Note: the PDK is modified. The flow below ran on ASAP7 with modified .lib files, in which the cells' delays, pin capacitances and power were randomly rescaled. The results are therefore not those of the original ASAP7. The other PDK files (.lef, .gds, wire RC) are unchanged.

===== src/rtl/conv_enc.sv =====
// Rate-1/2 K=4 convolutional encoder with zero-tail frame termination.
// Optional rate-2/3 puncturing mask on data symbols: CONV_ENC_PUNCT_EN.
module conv_enc #(
    parameter int             K  = 4,
    parameter logic [K-1:0]   G0 = 4'b1111,
    parameter logic [K-1:0]   G1 = 4'b1101
) (
    input  logic       clk,
    input  logic       rst,
    input  logic       s_valid,
    output logic       s_ready,
    input  logic       s_data,
    input  logic       s_last,
    output logic       m_valid,
    input  logic       m_ready,
    output logic [1:0] m_data,
    output logic [1:0] m_keep,
    output logic       m_last
);

    localparam int             CW       = $clog2(K);
    localparam logic [CW-1:0]  TAIL_LEN = CW'(K - 1);

    typedef enum logic [1:0] {
        IDLE,
        DATA,
        TAIL
    } state_t;

    state_t        state, state_n;
    logic [K-2:0]  sr, sr_n;
    logic [CW-1:0] tail_cnt, cnt_n;
    logic          vld_n;
    logic [1:0]    data_n;
    logic          last_n;

    logic          out_free;
    logic          acc;
    logic          load;
    logic          enc_b;
    logic [K-1:0]  v;
    logic          c0, c1;

    assign out_free = !m_valid || m_ready;
    assign s_ready  = (state != TAIL) && out_free;
    assign acc      = s_valid && s_ready;

    // tail bits are forced to zero so the trellis ends in state 0
    assign enc_b = (state == TAIL) ? 1'b0 : s_data;
    assign v     = {enc_b, sr};
    assign c0    = ^(v & G0);
    assign c1    = ^(v & G1);

    always_comb begin
        state_n = state;
        sr_n    = sr;
        cnt_n   = tail_cnt;
        load    = 1'b0;
        unique case (state)
            IDLE, DATA: begin
                if (acc) begin
                    load    = 1'b1;
                    state_n = s_last ? TAIL : DATA;
                    if (s_last) cnt_n = TAIL_LEN;
                end
            end
            TAIL: begin
                if (out_free) begin
                    load  = 1'b1;
                    cnt_n = tail_cnt - 1'b1;
                    if (tail_cnt == 1) state_n = IDLE;
                end
            end
            default: state_n = IDLE;
        endcase
        if (load) sr_n = {enc_b, sr[K-2:1]};
        if (load && state == TAIL && tail_cnt == 1) sr_n = '0;
    end

    always_comb begin
        vld_n  = m_valid && !m_ready;
        data_n = m_data;
        last_n = m_last;
        if (load) begin
            vld_n  = 1'b1;
            data_n = {c1, c0};
            last_n = (state == TAIL) && (tail_cnt == 1);
        end
    end

    always_ff @(posedge clk or negedge rst) begin
        if (!rst) begin
            state    <= IDLE;
            sr       <= '0;
            tail_cnt <= '0;
            m_valid  <= 1'b0;
            m_data   <= 2'b00;
            m_last   <= 1'b0;
        end else begin
            state    <= state_n;
            sr       <= sr_n;
            tail_cnt <= cnt_n;
            m_valid  <= vld_n;
            m_data   <= data_n;
            m_last   <= last_n;
        end
    end

`ifdef CONV_ENC_PUNCT_EN
    logic       phase, phase_n;
    logic [1:0] keep_q, keep_n;

    // first data symbol of a frame is always phase 0
    always_comb begin
        phase_n = phase;
        keep_n  = keep_q;
        if (load) begin
            if (state == TAIL) begin
                keep_n = 2'b11;
            end else begin
                keep_n  = (state != IDLE && phase) ? 2'b01 : 2'b11;
                phase_n = (state == IDLE) ? 1'b1 : ~phase;
            end
        end else if (state == IDLE) begin
            phase_n = 1'b0;
        end
    end

    always_ff @(posedge clk or negedge rst) begin
        if (!rst) begin
            phase  <= 1'b0;
            keep_q <= 2'b11;
        end else begin
            phase  <= phase_n;
            keep_q <= keep_n;
        end
    end

    assign m_keep = keep_q;
`else
    assign m_keep = 2'b11;
`endif

endmodule


===== config.mk =====
export PLATFORM = asap7
export DESIGN_NAME = conv_enc
export DESIGN_NICKNAME = d
export VERILOG_FILES = /design/src/rtl/conv_enc.sv
export SDC_FILE = /design/constraint.sdc
export NUM_CORES = 1
export LEC_CHECK = 0
export BUFFER_PORTS_ARGS = -buffer_cell BUFx4_ASAP7_75t_R
export CAP_MARGIN = 25
export CORE_AREA = 0.8 0.8 4.9 5.1
export CORNER = TC
export CTS_BUF_LIST = BUFx8_ASAP7_75t_R
export DETAILED_ROUTE_END_ITERATION = 10
export DIE_AREA = 0 0 5.7 5.9
export PLACE_DENSITY = 0.81
export RECOVER_POWER = 25
export SYNTH_ARGS = -nofsm -noshare
export SYNTH_HDL_FRONTEND = slang
export SYNTH_SLANG_ARGS = --single-unit
export TC_NLDM_LIB_FILES = /design/modified/asap7sc7p5t_AO_RVT_TT_nldm_211120.lib /design/modified/asap7sc7p5t_INVBUF_RVT_TT_nldm_220122.lib /design/modified/asap7sc7p5t_OA_RVT_TT_nldm_211120.lib /design/modified/asap7sc7p5t_SIMPLE_RVT_TT_nldm_211120.lib /design/modified/asap7sc7p5t_SEQ_RVT_TT_nldm_220123.lib

===== constraint.sdc =====
# times in ps, capacitances in fF
create_clock -name clk -period 535 [get_ports clk]
set_input_delay 53.5 -clock clk [delete_from_list [all_inputs] [get_ports clk]]
set_output_delay 53.5 -clock clk [all_outputs]
set_load 1 [all_outputs]

===== asap7_excerpts/config.mk =====
# Some lines of asap7/config.mk
# A value set with ?= is a default, which the design's own settings replace.
export DONT_USE_CELLS          = *x1p*_ASAP7* *xp*_ASAP7*
export DONT_USE_CELLS          += SDF* ICG*
export PLACE_DENSITY ?= 0.60
export MIN_ROUTING_LAYER       ?= M2
export MIN_CLK_ROUTING_LAYER   ?= M4
export MAX_ROUTING_LAYER       ?= M7

===== asap7_excerpts/tech.lef =====
# Some lines of asap7/lef/asap7_tech_1x_201209.lef
LAYER M1
  TYPE ROUTING ;
  DIRECTION VERTICAL ;
  PITCH 0.036 ;
  WIDTH 0.018 ;
END M1
LAYER M2
  TYPE ROUTING ;
  DIRECTION HORIZONTAL ;
  WIDTH 0.018 ;
  PITCH 0.045 0.036 ;
END M2
LAYER M3
  TYPE ROUTING ;
  DIRECTION VERTICAL ;
  PITCH 0.036 ;
  WIDTH 0.018 ;
END M3
LAYER M4
  TYPE ROUTING ;
  DIRECTION HORIZONTAL ;
  PITCH 0.048 ;
  WIDTH 0.024 ;
END M4
LAYER M5
  TYPE ROUTING ;
  DIRECTION VERTICAL ;
  PITCH 0.048 ;
  WIDTH 0.024 ;
END M5
LAYER M6
  TYPE ROUTING ;
  DIRECTION HORIZONTAL ;
  PITCH 0.064 ;
  WIDTH 0.032 ;
END M6
LAYER M7
  TYPE ROUTING ;
  DIRECTION VERTICAL ;
  PITCH 0.064 ;
  WIDTH 0.032 ;
  TYPE ROUTING ;
  DIRECTION VERTICAL ;
END M7
# Some lines of asap7/lef/asap7sc7p5t_28_R_1x_220121a.lef
SITE asap7sc7p5t
  CLASS CORE ;
  SIZE 0.054 BY 0.270 ;
END asap7sc7p5t

===== asap7_excerpts/setRC.tcl =====
# Some lines of asap7/setRC.tcl
# Resistance in kohm and capacitance in fF, per um of wire. Final timing uses extracted values instead.
set_layer_rc -layer M2 -resistance 4.62311E-02 -capacitance 1.84542E-01
set_layer_rc -layer M3 -resistance 3.63251E-02 -capacitance 1.53955E-01
set_layer_rc -layer M4 -resistance 2.03083E-02 -capacitance 1.89434E-01
set_layer_rc -layer M5 -resistance 1.93005E-02 -capacitance 1.71593E-01
set_layer_rc -layer M6 -resistance 1.18619E-02 -capacitance 1.76146E-01
set_layer_rc -layer M7 -resistance 1.25311E-02 -capacitance 1.47030E-01
set_wire_rc -signal -resistance 3.23151E-02 -capacitance 1.73323E-01
set_wire_rc -clock -resistance 5.13971E-02 -capacitance 1.44549E-01

===== asap7_excerpts/modified/cells.lib =====
/* Modified .lib (not the original ASAP7 values) */
/* Excerpt of the modified library that the flow read. It holds, for a selection of cell families,
   the type with the most total area after synthesis of run 1. It also covers part of the worst
   setup path after layout of run 1. Some of that path's arcs have their delay table, with only the
   index points near the path's slews and loads. Where several tables fit an arc's edges, the
   slowest sets its delay; tables that set no delay on this path are left out. The other tables are
   samples, cut to their first index points. All files have the units and conditions of the first.
   Everything else is left out. */
/* /design/modified/asap7sc7p5t_AO_RVT_TT_nldm_211120.lib (modified) */
library (asap7sc7p5t_AO_RVT_TT_nldm_211120) {
  delay_model : table_lookup;
  capacitive_load_unit (1,ff);
  leakage_power_unit : "1pW";
  time_unit : "1ps";
  voltage_unit : "1V";
  input_threshold_pct_fall : 50;
  input_threshold_pct_rise : 50;
  nom_voltage : 0.7;
  output_threshold_pct_fall : 50;
  output_threshold_pct_rise : 50;
  slew_lower_threshold_pct_fall : 10;
  slew_lower_threshold_pct_rise : 10;
  slew_upper_threshold_pct_fall : 90;
  slew_upper_threshold_pct_rise : 90;
  lu_table_template (delay_template_7x7_x1) {
    variable_1 : input_net_transition;
    variable_2 : total_output_net_capacitance;
  }
  cell (AO21x1_ASAP7_75t_R) {
    area : 0.08748;
    leakage_power () {
      value : 133.466;
    }
    pin (Y) {
      direction : output;
      function : "(A1 * A2) + (B)";
    }
    pin (A1) {
      direction : input;
      capacitance : 0.528224;
    }
    pin (A2) {
      direction : input;
      capacitance : 0.541519;
    }
    pin (B) {
      direction : input;
      capacitance : 0.5422;
    }
  }
  cell (AO221x1_ASAP7_75t_R) {
    area : 0.1458;
    pin (Y) {
      direction : output;
      function : "(A1 * A2) + (B1 * B2) + (C)";
      timing () {
        related_pin : "C";
        timing_sense : positive_unate;
        timing_type : combinational;
        when : "(A1 * !A2 * B1 * !B2)";
        cell_fall (delay_template_7x7_x1) {
          index_1 ("20, 40");
          index_2 ("5.76, 11.52");
          values ( \
            "66.1456, 90.0834", \
            "71.9911, 95.965" \
          );
        }
      }
    }
    pin (A1) {
      direction : input;
      capacitance : 0.448314;
    }
    pin (A2) {
      direction : input;
      capacitance : 0.415726;
    }
    pin (B1) {
      direction : input;
      capacitance : 0.491944;
    }
    pin (B2) {
      direction : input;
      capacitance : 0.460706;
    }
    pin (C) {
      direction : input;
      capacitance : 0.457575;
    }
  }
}
/* /design/modified/asap7sc7p5t_INVBUF_RVT_TT_nldm_220122.lib (modified) */
library (asap7sc7p5t_INVBUF_RVT_TT_nldm_211120) {
  lu_table_template (delay_template_7x7_x1) {
    variable_1 : input_net_transition;
    variable_2 : total_output_net_capacitance;
  }
  cell (BUFx2_ASAP7_75t_R) {
    area : 0.0729;
    leakage_power () {
      value : 111.869;
    }
    pin (Y) {
      direction : output;
      function : "A";
      timing () {
        related_pin : "A";
        timing_sense : positive_unate;
        timing_type : combinational;
        cell_rise (delay_template_7x7_x1) {
          index_1 ("5, 10");
          index_2 ("1.44, 2.88, 5.76");
          values ( \
            "23.8233, 28.4876, 36.8927", \
            "26.3241, 30.8904, 39.4495" \
          );
        }
      }
    }
    pin (A) {
      direction : input;
      capacitance : 0.566336;
    }
  }
  cell (INVx1_ASAP7_75t_R) {
    area : 0.04374;
    leakage_power () {
      value : 47.5777;
    }
    pin (Y) {
      direction : output;
      function : "!A";
      timing () {
        related_pin : "A";
        timing_sense : negative_unate;
        timing_type : combinational;
        cell_rise (delay_template_7x7_x1) {
          index_1 ("5, 10, 20");
          index_2 ("0.72, 1.44");
          values ( \
            "6.42365, 9.15236", \
            "8.0904, 10.8028", \
            "10.7817, 14.1998" \
          );
        }
      }
    }
    pin (A) {
      direction : input;
      capacitance : 0.632327;
    }
  }
}
/* /design/modified/asap7sc7p5t_OA_RVT_TT_nldm_211120.lib (modified) */
library (asap7sc7p5t_OA_RVT_TT_nldm_211120) {
  lu_table_template (delay_template_7x7_x1) {
    variable_1 : input_net_transition;
    variable_2 : total_output_net_capacitance;
  }
  power_lut_template (power_template_7x7_x1) {
    variable_1 : input_transition_time;
    variable_2 : total_output_net_capacitance;
  }
  cell (OA21x2_ASAP7_75t_R) {
    area : 0.10206;
    leakage_power () {
      value : 144.036;
    }
    pin (Y) {
      direction : output;
      function : "(A1 * B) + (A2 * B)";
      internal_power () {
        related_pin : "B";
        when : "(!A1 * A2)";
        rise_power (power_template_7x7_x1) {
          index_1 ("5, 10, 20");
          index_2 ("1.44, 2.88");
          values ( \
            "0.197377, 0.206915", \
            "0.193169, 0.20242", \
            "0.188414, 0.192696" \
          );
        }
      }
    }
    pin (A1) {
      direction : input;
      capacitance : 0.460388;
    }
    pin (A2) {
      direction : input;
      capacitance : 0.48546;
    }
    pin (B) {
      direction : input;
      capacitance : 0.475303;
    }
  }
  cell (OAI21x1_ASAP7_75t_R) {
    area : 0.11664;
    pin (Y) {
      direction : output;
      function : "(!A1 * !A2) + (!B)";
      timing () {
        related_pin : "B";
        timing_sense : negative_unate;
        timing_type : combinational;
        when : "(!A1 * A2)";
        cell_rise (delay_template_7x7_x1) {
          index_1 ("20, 40");
          index_2 ("0.72, 1.44, 2.88");
          values ( \
            "12.5755, 15.3456, 19.8604", \
            "16.7284, 20.6749, 26.8931" \
          );
        }
      }
    }
    pin (A1) {
      direction : input;
      capacitance : 0.923292;
    }
    pin (A2) {
      direction : input;
      capacitance : 0.790573;
    }
    pin (B) {
      direction : input;
      capacitance : 1.03807;
    }
  }
}
/* /design/modified/asap7sc7p5t_SIMPLE_RVT_TT_nldm_211120.lib (modified) */
library (asap7sc7p5t_SIMPLE_RVT_TT_nldm_211120) {
  lu_table_template (delay_template_7x7_x1) {
    variable_1 : input_net_transition;
    variable_2 : total_output_net_capacitance;
  }
  power_lut_template (power_template_7x7_x1) {
    variable_1 : input_transition_time;
    variable_2 : total_output_net_capacitance;
  }
  cell (AND3x1_ASAP7_75t_R) {
    area : 0.08748;
    leakage_power () {
      value : 146.102;
    }
    pin (Y) {
      direction : output;
      function : "(A * B * C)";
      timing () {
        related_pin : "A";
        timing_sense : positive_unate;
        timing_type : combinational;
        cell_rise (delay_template_7x7_x1) {
          index_1 ("5, 10");
          index_2 ("0.72, 1.44, 2.88");
          values ( \
            "35.7022, 41.8675, 52.4113", \
            "37.8144, 44.0568, 54.4795" \
          );
        }
      }
    }
    pin (A) {
      direction : input;
      capacitance : 0.631038;
    }
    pin (B) {
      direction : input;
      capacitance : 0.591726;
    }
    pin (C) {
      direction : input;
      capacitance : 0.59095;
    }
  }
  cell (NAND2x1_ASAP7_75t_R) {
    area : 0.08748;
    leakage_power () {
      value : 112.22;
    }
    pin (Y) {
      direction : output;
      function : "(!A) + (!B)";
      timing () {
        related_pin : "A";
        timing_sense : negative_unate;
        timing_type : combinational;
        cell_rise (delay_template_7x7_x1) {
          index_1 ("5, 10, 20");
          index_2 ("0.72, 1.44");
          values ( \
            "15.2543, 19.6117", \
            "17.776, 22.2764", \
            "23.1535, 27.5691" \
          );
        }
      }
    }
    pin (A) {
      direction : input;
      capacitance : 0.891165;
    }
    pin (B) {
      direction : input;
      capacitance : 0.891298;
    }
  }
  cell (NOR2x1_ASAP7_75t_R) {
    area : 0.08748;
    leakage_power () {
      value : 99.296;
    }
    pin (Y) {
      direction : output;
      function : "(!A * !B)";
      timing () {
        related_pin : "A";
        timing_sense : negative_unate;
        timing_type : combinational;
        cell_fall (delay_template_7x7_x1) {
          index_1 ("40, 80, 160");
          index_2 ("0.72, 1.44, 2.88");
          values ( \
            "29.3369, 35.6236, 45.4653", \
            "39.668, 47.6418, 61.2334", \
            "53.6142, 64.5546, 83.0483" \
          );
        }
      }
    }
    pin (A) {
      direction : input;
      capacitance : 0.931265;
    }
    pin (B) {
      direction : input;
      capacitance : 0.945977;
    }
  }
  cell (OR3x1_ASAP7_75t_R) {
    area : 0.08748;
    leakage_power () {
      value : 135.338;
    }
    pin (Y) {
      direction : output;
      function : "(A) + (B) + (C)";
      timing () {
        related_pin : "B";
        timing_sense : positive_unate;
        timing_type : combinational;
        cell_fall (delay_template_7x7_x1) {
          index_1 ("40, 80, 160");
          index_2 ("0.72, 1.44, 2.88");
          values ( \
            "60.2589, 66.4312, 76.6025", \
            "71.7249, 78.2122, 88.741", \
            "88.7483, 95.6845, 106.718" \
          );
        }
      }
    }
    pin (A) {
      direction : input;
      capacitance : 0.621084;
    }
    pin (B) {
      direction : input;
      capacitance : 0.580715;
    }
    pin (C) {
      direction : input;
      capacitance : 0.581015;
    }
  }
  cell (TIEHIx1_ASAP7_75t_R) {
    area : 0.04374;
    leakage_power () {
      value : 1.19249;
    }
    pin (H) {
      direction : output;
      function : "1";
    }
  }
  cell (XNOR2x2_ASAP7_75t_R) {
    area : 0.16038;
    leakage_power () {
      value : 245.998;
    }
    pin (Y) {
      direction : output;
      function : "(A * B) + (!A * !B)";
      timing () {
        related_pin : "A";
        timing_sense : positive_unate;
        timing_type : combinational;
        when : "B";
        cell_rise (delay_template_7x7_x1) {
          index_1 ("5, 10, 20");
          index_2 ("1.44, 2.88, 5.76");
          values ( \
            "25.2488, 29.5099, 36.8276", \
            "26.5801, 30.8406, 38.1598", \
            "29.1722, 33.4186, 40.7105" \
          );
        }
      }
      internal_power () {
        related_pin : "B";
        when : "!A";
        rise_power (power_template_7x7_x1) {
          index_1 ("5, 10, 20");
          index_2 ("1.44, 2.88, 5.76");
          values ( \
            "0.675774, 0.68659, 0.697219", \
            "0.67031, 0.680678, 0.690918", \
            "0.662265, 0.672633, 0.683455" \
          );
        }
      }
    }
    pin (A) {
      direction : input;
      capacitance : 1.16719;
    }
    pin (B) {
      direction : input;
      capacitance : 1.12842;
    }
  }
}
/* /design/modified/asap7sc7p5t_SEQ_RVT_TT_nldm_220123.lib (modified) */
library (asap7sc7p5t_SEQ_RVT_TT_nldm_220123) {
  lu_table_template (delay_template_7x7) {
    variable_1 : input_net_transition;
    variable_2 : total_output_net_capacitance;
  }
  power_lut_template (passive_power_template_7x1) {
    variable_1 : input_transition_time;
  }
  cell (DFFASRHQNx1_ASAP7_75t_R) {
    area : 0.37908;
    leakage_power () {
      value : 259.7;
    }
    pin (QN) {
      direction : output;
      function : "IQN";
      timing () {
        related_pin : "CLK";
        timing_sense : non_unate;
        timing_type : rising_edge;
        cell_rise (delay_template_7x7) {
          index_1 ("10, 20");
          index_2 ("2.88, 5.76, 11.52, 23.04");
          values ( \
            "71.4015, 86.4971, 112.475, 161.698", \
            "75.0005, 90.0908, 116.091, 165.147" \
          );
        }
      }
    }
    pin (CLK) {
      direction : input;
      capacitance : 0.41198;
      internal_power () {
        when : "(!D * !RESETN * !SETN * !QN)";
        rise_power (passive_power_template_7x1) {
          index_1 ("5, 10");
          values ( \
            "0.493976, 0.4886" \
          );
        }
      }
    }
    pin (D) {
      direction : input;
      capacitance : 0.499894;
    }
    pin (RESETN) {
      direction : input;
      capacitance : 0.658413;
    }
    pin (SETN) {
      direction : input;
      capacitance : 0.960711;
    }
    ff (IQN,IQNN) {
      clear : "!SETN";
      clocked_on : "CLK";
      next_state : "!D";
      preset : "!RESETN";
    }
  }
}

The following results are with the modified .lib, not the original.
* The excerpt's cells in the synthesized netlist of run 1
Cells by type:
- DFFASRHQNx1 | number 11, area of all instances 4.170 um2
- OA21x2 | number 7, area of all instances 0.714 um2
- XNOR2x2 | number 4, area of all instances 0.642 um2
- INVx1 | number 12, area of all instances 0.525 um2
- NAND2x1 | number 4, area of all instances 0.350 um2
- OAI21x1 | number 3, area of all instances 0.350 um2
- BUFx2 | number 4, area of all instances 0.292 um2
- AND3x1 | number 3, area of all instances 0.262 um2
- OR3x1 | number 3, area of all instances 0.262 um2
- AO21x1 | number 2, area of all instances 0.175 um2
- AO221x1 | number 1, area of all instances 0.146 um2
- NOR2x1 | number 1, area of all instances 0.087 um2
- TIEHIx1 | number 1, area of all instances 0.044 um2
- types not in the excerpt (8) | number 10, area of all instances 1.166 um2
- total | number 66, area of all instances 9.185 um2

* Worst setup path after layout of run 1, arc by arc
Loads are pin plus wire capacitance. Wire resistance can move a delay away from a plain table lookup.
Start of the path: path type register to register, launch clock arrival 60.3 ps
Arc by arc:
- DFFASRHQNx1 | timing arc CLK to QN, transitions rise to rise, input wire delay 0.0 ps, slew at the input 14.9 ps, fanout 10, load capacitance 5.97 fF, arc delay 88.9 ps, arrival at the output 149.2 ps
- NOR2x1 | timing arc A to Y, transitions rise to fall, input wire delay 0.8 ps, slew at the input 71.4 ps, fanout 1, load capacitance 0.51 fF, arc delay 35.2 ps, arrival at the output 185.2 ps
- AO221x1 | timing arc C to Y, transitions fall to fall, input wire delay 0.0 ps, slew at the input 34.2 ps, fanout 10, load capacitance 7.71 fF, arc delay 77.6 ps, arrival at the output 262.8 ps
- OR3x1 | timing arc B to Y, transitions fall to fall, input wire delay 1.7 ps, slew at the input 77.4 ps, fanout 1, load capacitance 1.27 fF, arc delay 75.8 ps, arrival at the output 340.3 ps
- OAI21x1 | timing arc B to Y, transitions fall to rise, input wire delay 0.2 ps, slew at the input 29.1 ps, fanout 1, load capacitance 0.56 fF, arc delay 13.7 ps, arrival at the output 354.2 ps
End of the path: arrival 354.2 ps, data required time 575.4 ps, setup slack 221.2 ps

The following results are with the modified .lib, not the original.
==> out/metrics.csv, run 1 <==
metric;value;unit
Post-Layout Cell Count;117;
unique cell type count in the Yosys netlist;21;
max_cap viols;0;
Resize count post-CTS;0;
endpoint type of the worst setup path;register;
clock network fraction of total power;0.190;
Top FF cell, synth;DFFASRHQNx1;
first-pass iteration count of the detailed router;2;
Final Cycle Share;0.587;
1st-iter DRT viols;2;
fin util;0.709;
final hold vios;0;
Placed Area;11.0;um^2
Synth Register Bits;11;
leading area contributor after synthesis;DFFASRHQNx1;
reg2reg setup slack;221;ps
die width;5.70;um
IO Count;13;
setup total negative slack;0;ps
vias in the first global route;596;
CTS Buf Count;3;
Site Rows;15;
post-synthesis sequential area ratio;0.454;
Die Y;5.90;um
setup ws final;221;ps
CTS tree;built;
die area;33.6;um^2
Sw Pwr;0.0507;mW
htree depth;1;
top post-synthesis cells by area;DFFASRHQNx1, OA21x2, XNOR2x2;
Layout area overhead;26.7;%
largest net degree at the start of global routing;12;
total power;0.224;mW
Clk Tree Root Cell;BUFx8;
worst slew pin tran;94.5;ps
DP Worst Slack;220;ps
first-pass GRT wire length;244;um
Antenna Nets Post-Route;0;
Synth Warn #;1;
sw frac;0.227;
Crit. Startpoint;state[1];
total grt overflow;0;
RePlAce Congestion;0.483;
status;finished clean;
critical path data arrival time;354;ps
Setup Skew;1.51;ps
internal power;0.173;mW
Lkg Pwr;7.08;nW
worst vdd ir;4.63;mV
Rel. slew slack;0.705;
Clock Latency Late Sink;61;ps
worst setup path endpoint;sr[1];
layout net count;94;
Ant. Diodes;0;
worst hold slack;21.3;ps
total wire length;142;um
count leader, synth;INVx1;
CTS max path bufs;2;
Final min period;314;ps
via count;645;
fraction of layout cells with a size suffix above 1;0.345;
setup violators final;0;
residual DRC count;0;
Crit Reg-Reg Startpoint;state[1];
Final HPWL DP;105;um
pwr/cell area;19200;nW/um^2
logic gate share of total power;0.418;
Fmax;3.19;GHz
Synth top area share;0.454;
CTS sink count;11;
Syn Area/Cell;0.139;um^2
RSZ-0062 raised after global routing;no;
top cells by count, synth;INVx1, DFFASRHQNx1, OA21x2;
Fill cells;89;
critical path peak fanout;10;
number of setup buffers added after CTS;0;
Port-buffer cells;10;
WS Path Type;register to register;
Post-Syn Area;9.19;um^2
placed cell count;112;
vias per std cell;5.51;
Final Instance Area;11.6;um^2
gr usage total;0.0578;
Initial Utilization;0.560;
share of power burned in registers;0.391;
async set-reset flop share out of synthesis;1.00;
Worst Hold Class;input pin to async pin;
FF-to-FF End;sr[1];
Worst setup SP type;register;
Avg WL per Cell;1.21;um
Core ar.;16.4;um^2
clock slew at reported path FFs;15;ps
Synth Instances;66;
Pins Over Slew Limit;0;
r2r worst-path depth;4;
CP Data Required Time;575;ps
==> worst max-delay path, cell delays in order, from the launching register on <==
cell         delay, ps
DFFASRHQNx1         89
NOR2x1              35
AO221x1             78
OR3x1               76
OAI21x1             14
==> how the worst min path moves through the flow <==
stage	to	slack [ps]	depth (start not counted)
3_3_place_gp	m_last	65	1
3_5_place_dp	m_last	65	1
5_1_grt	tail_cnt[1]	24	2
6_report	state[0]	21	2
4_1_cts	state[0]	22	2
2_1_floorplan	m_data[0]	31	0
==> flip-flops by register name, indices dropped and copies added (netlist names) <==
| register | cells |
|---|---|
| state | 2 |
| m_valid | 1 |
| m_data | 2 |
| sr | 3 |
| m_last | 1 |
| tail_cnt | 2 |
==> layer usage <==
| layer | up-vias | GRT usage | wire, um |
|---|---|---|---|
| M7 | - | 0 | 0 |
| M6 | 0 | 0 | 0 |
| M5 | 0 | 0.0276 | 6 |
| M4 | 13 | 0.0308 | 14 |
| M3 | 46 | 0.109 | 68 |
| M2 | 348 | 0.117 | 52 |
| M1 | 238 | - | - |
==> cell families (layout without fill, tap and decap cells) <==
group	after synthesis	in the layout	share of synthesized area
buffers and inverters	18	27	0.121
AOI/OAI and AO/OA	17	17	0.205
and+or+nand+nor	15	15	0.146
DFF	11	11	0.454
xor gates and xnor gates	4	4	0.0698
other	1	13	0.00476
==> layout make-up <==
| class | instances | area, um^2 | area share |
|---|---|---|---|
| clock buffers | 3 | 0.525 | 0.0451 |
| multi-input cells | 36 | 3.86 | 0.332 |
| inverters | 12 | 0.525 | 0.0451 |
| repair buffers | 11 | 1.06 | 0.0915 |
| clock inverters | 1 | 0.0437 | 0.00376 |
| tie cells | 13 | 0.569 | 0.0489 |
| flip-flops and latches | 11 | 4.17 | 0.358 |
| well taps | 30 | 0.875 | 0.0752 |
==> placed cells by master (no fill, tap or decap), types with 2 or more instances in the layout <==
| cell type | n |
|---|---|
| AND3x1 | 3 |
| AO21x1 | 2 |
| BUFx2 | 2 |
| BUFx4 | 9 |
| BUFx8 | 3 |
| DFFASRHQNx1 | 11 |
| INVx1 | 13 |
| NAND2x1 | 4 |
| OA21x2 | 7 |
| OAI21x1 | 3 |
| OR2x2 | 2 |
| OR3x1 | 3 |
| TIEHIx1 | 13 |
| XNOR2x2 | 4 |
==> power groups by stage <==
stage               Combinational, mW  Clock (mW)  Sequential [mW]
global placement               0.0925           0           0.0884
CTS                            0.0938      0.0428           0.0877
global route                   0.0972      0.0439           0.0887
finish                         0.0936      0.0425           0.0875
detailed placement             0.0931           0           0.0888
floorplan                      0.0862           0           0.0856
==> what timing repair did <==
item	CTS	global route
setup endpoints to repair	0	0
hold endpoints to repair	5	0
hold buffers	1	0
No activity file was read; power rests on OpenSTA's default activity.
==> run 2: changes to the inputs <==
ABC_AREA = 1   (was default)
CORE_AREA = default   (was 0.8 0.8 4.9 5.1)
CORE_MARGIN = 0.75   (was default)
CORE_UTILIZATION = 57   (was default)
DIE_AREA = default   (was 0 0 5.7 5.9)
PLACE_DENSITY = 0.82   (was 0.81)
clock period = 295 ps   (was 535 ps; I/O delays follow)
The following results are with the modified .lib, not the original.
==> out/metrics.csv, run 2 <==
metric;value;unit
layout net count;114;
Worst setup SP type;register;
largest net degree at the start of global routing;12;
endpoint type of the worst setup path;register;
vias in the first global route;689;
Port-buffer cells;10;
Biggest register;sr;
Clock Latency Late Sink;60;ps
Die Y;5.66;um
die width;5.66;um
compound-gate portion of the synthesized area;0.207;
top cells by count, synth;INVx1, DFFASRHQNx1, NOR2x1, OAI21x1, NAND2x1;
Worst Hold Class;input pin to register;
clock slew at reported path FFs;16;ps
Adder-Cell Fraction of Synth Area;0;
final hold vios;0;
reg2reg setup slack;-1;ps
CP max stage cell;DFFASRHQNx1;
Simple-Gate Fraction of Synth Area;0.198;
worst slew pin tran;87.2;ps
Rel. slew slack;0.728;
XOR/XNOR Fraction of Synth Area;0.0650;
setup total negative slack;-1.17;ps
critical path data arrival time;340;ps
Final HPWL DP;127;um
Synth Warn #;1;
htree depth;1;
RSZ-0062 raised after global routing;yes;
largest family of logic cells by synthesized area;compound AO/OA/AOI/OAI gates;
Initial Utilization;0.594;
max FFs per register;3;
Synth Register Bits;11;
post-synthesis sequential area ratio;0.422;
Clk Tree Root Cell;BUFx8;
area of the multi-input gates;5.02;um^2
unique cell type count in the Yosys netlist;17;
first-pass GRT wire length;317;um
Top FF cell, synth;DFFASRHQNx1;
Post-Syn Area;9.87;um^2
gr usage total;0.0882;
CTS sink count;11;
count leader, synth;INVx1;
async set-reset flop share out of synthesis;1.00;
Final Cycle Share;1.00;
CP peak stage delay;97;ps
Fill cells;80;
pwr/cell area;34900;nW/um^2
Syn Area/Cell;0.132;um^2
CTS Buf Count;3;
total grt overflow;0;
Antenna Nets Post-Route;0;
worst vdd ir;9.15;mV
violated checks;negative setup slack;
Final min period;296;ps
leading area contributor after synthesis;DFFASRHQNx1;
commonest cells after routing, fill and taps aside;INVx1, TIEHIx1, DFFASRHQNx1;
most common cell after layout, fill and taps aside;INVx1;
residual DRC count;0;
Site Rows;15;
CTS max path bufs;2;
Pins Over Slew Limit;0;
Fmax;3.38;GHz
Synth top area share;0.422;
Synth Instances;75;
setup ws final;-1.17;ps
first-pass iteration count of the detailed router;2;
CP delay by family, top;flip-flops;
storage element area;4.17;um^2
total wire length;188;um
RePlAce Congestion;0.473;
max_cap viols;0;
Layout area overhead;39.0;%
crit path buf inv count;3;
Core ar.;16.6;um^2
setup violators final;1;
critical-path cell list;INVx4 -> OAI22x1 -> NOR2x2 -> INVx4 -> NAND2x2 -> OAI21x1 -> INVx1;
cell mode on critical path;INVx4;
Avg WL per Cell;1.37;um
fin util;0.825;
total power;0.479;mW
1st-iter DRT viols;1;
critical path peak fanout;5;
Setup Skew;1.26;ps
fraction of layout cells with a size suffix above 1;0.355;
die area;32.0;um^2
Lkg Pwr;8.50;nW
vias per std cell;5.31;
IO Count;13;
Ant. Diodes;0;
CP Data Required Time;338;ps
via count;727;
worst hold slack;14.0;ps
WS Path Type;register to register;
CTS tree;built;
top post-synthesis cells by area;DFFASRHQNx1, OAI21x1, NOR2x1;
status;finished, violations left;
-- run 2: cell types whose count changed after synthesis, sizes merged, moves of 4 or more --
cell   previous run  this run
BUF               6         2
INV              12        18
NAND2             4         8
NOR2              1        10
OA21              7         2
OAI21             3         9
-- run 2: path summary, 6_finish.rpt --
check,cells after the start,start,endpoint
worst max-delay path,7,state[1],m_data[1]
worst min-delay path,2,s_last,state[1]
worst max register to register,7,state[1],m_data[1]
worst min register to register,1,sr[1],sr[1]
max in group asynchronous,3,rst,state[1]
min in group asynchronous,3,rst,m_valid
-- run 2: area by class of cell --
type / count / area share
multi-input combinational: 44 / 0.366
sequential: 11 / 0.304
timing repair buffer: 17 / 0.118
inverter: 18 / 0.0648
tap: 30 / 0.0638
tie: 13 / 0.0414
clock buffer: 3 / 0.0383
clock inverter: 1 / 0.00425
-- run 2: worst register-to-register path, stage by stage, from the launching register on --
cell         delay (ps)
DFFASRHQNx1          97
INVx4                22
OAI22x1              35
NOR2x2               55
INVx4                22
NAND2x2              22
OAI21x1              18
INVx1                 9
-- run 2: timing repair --
| item | in CTS | in global routing |
|---|---|---|
| setup endpoints to repair | 2 | 4 |
| gates resized for setup | 3 | 2 |
| endpoints found under the hold margin | 11 | 0 |
| setup buffers | 2 | 2 |
| pin swaps | 3 | 5 |
| hold buffers | 2 | 0 |
| cloned | 1 | 0 |
-- run 2: routing by layer --
metal | wire length, um | global-route usage
M2 | 64 | 0.185
M3 | 102 | 0.192
M4 | 17 | 0.0203
M5 | 4 | 0.0302
M6 | 0 | 0
M7 | 0 | 0
-- run 2: power breakdown --
| part | total [mW] | switching (mW) | internal [mW] |
|---|---|---|---|
| Clock | 0.0784 | 0.0161 | 0.0624 |
| Combinational | 0.234 | 0.0986 | 0.136 |
| Sequential | 0.167 | 0.0244 | 0.142 |
-- run 2: cell families after synthesis --
kind of cell / after synthesis
AND/OR/NAND/NOR: 21
other: 1
buffers and inverters: 20
XOR/XNOR: 4
flip-flops: 11
AO/OA/AOI/OAI: 18
-- run 2: stage by stage --
| step | instance area [um^2] | instances | setup WS (ps) |
|---|---|---|---|
| after floorplan | 10.5 | 87 | -18.8 |
| after global placement | 12.3 | 126 | 10.0 |
| after detailed placement | 12.3 | 126 | 1.41 |
| after CTS | 13.5 | 135 | 3.17 |
| after global routing | 13.7 | 137 | -12.5 |
| final | 13.7 | 137 | -1.17 |
==> run 3: changes to the inputs <==
PLACE_DENSITY = 0.8   (was 0.82)
The following results are with the modified .lib, not the original.
==> out/metrics.csv, run 3 (synthesized netlist as in run 2, its figures left out) <==
metric;value;unit
status;finished clean;
worst vdd ir;10.3;mV
logic gate share of total power;0.489;
DRT M2 WL;59;um
Layout area overhead;38.0;%
total grt overflow;0;
Worst Min Path Start;s_last;
IO Count;13;
total power;0.474;mW
first-pass GRT wire length;287;um
total wire length;152;um
Site Rows;15;
Final min period;293;ps
M3 Use GR;0.153;
Ant. Diodes;0;
worst slew pin tran;80.0;ps
RePlAce Congestion;0.510;
Lkg Pwr;8.43;nW
Initial Utilization;0.594;
Fmax;3.41;GHz
Setup Skew;1.40;ps
gr usage total;0.0781;
Worst Hold Class;input pin to register;
global routing usage on M4;0.0218;
Sw Pwr;0.132;mW
Fill cells;79;
Final Instance Area;13.6;um^2
Hold Path End;state[1];
max_cap viols;0;
fraction of layout cells with a size suffix above 1;0.340;
sw frac;0.278;
critical path peak fanout;8;
Pins Over Slew Limit;0;
Die Y;5.66;um
routed wl M4;15;um
Placed Area;12.3;um^2
vias per std cell;4.96;
CTS tree;built;
reg2reg setup slack;2;ps
pwr/cell area;34800;nW/um^2
setup violators final;0;
hold depth;2;
endpoint type of the worst setup path;register;
WS Path Type;register to register;
gr busiest metal;M2;
CTS sink count;11;
die width;5.66;um
FF-to-FF End;sr[2];
Crit Reg-Reg Startpoint;state[1];
internal power;0.342;mW
share of power burned in registers;0.346;
Avg WL per Cell;1.12;um
largest net degree at the start of global routing;12;
Routed M3 length;71;um
first-pass iteration count of the detailed router;2;
clock network fraction of total power;0.165;
residual DRC count;0;
via count;674;
clock slew at reported path FFs;15;ps
critical path data arrival time;336;ps
Core ar.;16.6;um^2
max FFs per register;3;
storage element area;4.17;um^2
Final HPWL DP;120;um
die area;32.0;um^2
Biggest register;sr;
final hold vios;0;
htree depth;1;
CTS max path bufs;2;
most common cell after layout, fill and taps aside;INVx1;
Port-buffer cells;10;
RSZ-0062 raised after global routing;yes;
commonest cells after routing, fill and taps aside;INVx1, TIEHIx1, DFFASRHQNx1;
Clock Latency Late Sink;60;ps
r2r worst-path depth;5;
Antenna Nets Post-Route;0;
1st-iter DRT viols;13;
Clk Tree Root Cell;BUFx8;
vias in the first global route;716;
GR Layer Usage M2;0.175;
CP Data Required Time;338;ps
Worst setup SP type;register;
Rel. slew slack;0.750;
CTS Buf Count;3;
area of the multi-input gates;4.87;um^2
layout net count;113;
Final Cycle Share;0.993;
-- run 3: cell count changes in the layout (fill, tap and decap cells not counted) --
cell     delta
INVx2       -1
INVx1       +1
BUFx6f      +1
NAND2x2     +1
BUFx3       -1
NOR2x1      +1
NOR2x2      -2
NAND2x1     -1
-- run 3: worst max-delay path: stages (launching register included) --
cell and delay (ps):
DFFASRHQNx1 95, NOR2x1 47, NOR2x2 38, BUFx6f 43, NAND2x2 18, OA21x2 32
-- run 3: final cells by class --
| type | count | area share |
|---|---|---|
| Clock buffer | 3 | 0.0385 |
| Tie cell | 13 | 0.0418 |
| Inverter | 18 | 0.0642 |
| Sequential cell | 11 | 0.306 |
| Timing Repair Buffer | 17 | 0.123 |
| Tap cell | 30 | 0.0642 |
| Multi-Input combinational cell | 43 | 0.358 |
| Clock inverter | 1 | 0.00428 |
-- run 3: power groups by stage --
| stage | registers, mW | clock network [mW] | logic, mW |
|---|---|---|---|
| global route | 0.166 | 0.0806 | 0.244 |
| floorplan | 0.163 | 0 | 0.160 |
| global placement | 0.165 | 0 | 0.203 |
| finish | 0.164 | 0.0781 | 0.231 |
| detailed placement | 0.166 | 0 | 0.205 |
| CTS | 0.164 | 0.0787 | 0.226 |
-- run 3: layer usage --
layer | vias up | share of wire
M4 | 9 | 0.099
M3 | 34 | 0.47
M2 | 356 | 0.39
M6 | 0 | 0
M1 | 275 | -
M7 | - | 0
M5 | 0 | 0.039
-- run 3: what timing repair did --
action / in CTS / in global routing
gates resized for setup: 1 / 2
pin swaps: 2 / 4
endpoints found under the setup margin: 2 / 7
setup buffers: 3 / 1
hold endpoints to repair: 11 / 0
hold buffers: 2 / 0
-- run 3: stage by stage --
step           hold WS [ps]   util  worst slack (ps)  setup TNS, ps  std cells
2_1_floorplan          6.86      -             -18.8          -60.4         87
3_3_place_gp           41.1  0.743              9.81              0        126
3_5_place_dp           41.4  0.743              2.63              0        126
4_1_cts                13.5  0.810              1.24              0        135
5_1_grt                14.2  0.819             -10.3          -19.5        136
6_report               13.8  0.819              1.94              0        136
-- run 3: how the worst max path moves through the flow --
stage | start | to | cells after the start
after floorplan | state[1] | sr[2] | 5
after global placement | state[1] | m_data[1] | 6
after detailed placement | state[1] | m_data[1] | 6
after CTS | state[1] | sr[2] | 6
after global routing | state[1] | sr[2] | 5
final | state[1] | sr[2] | 5
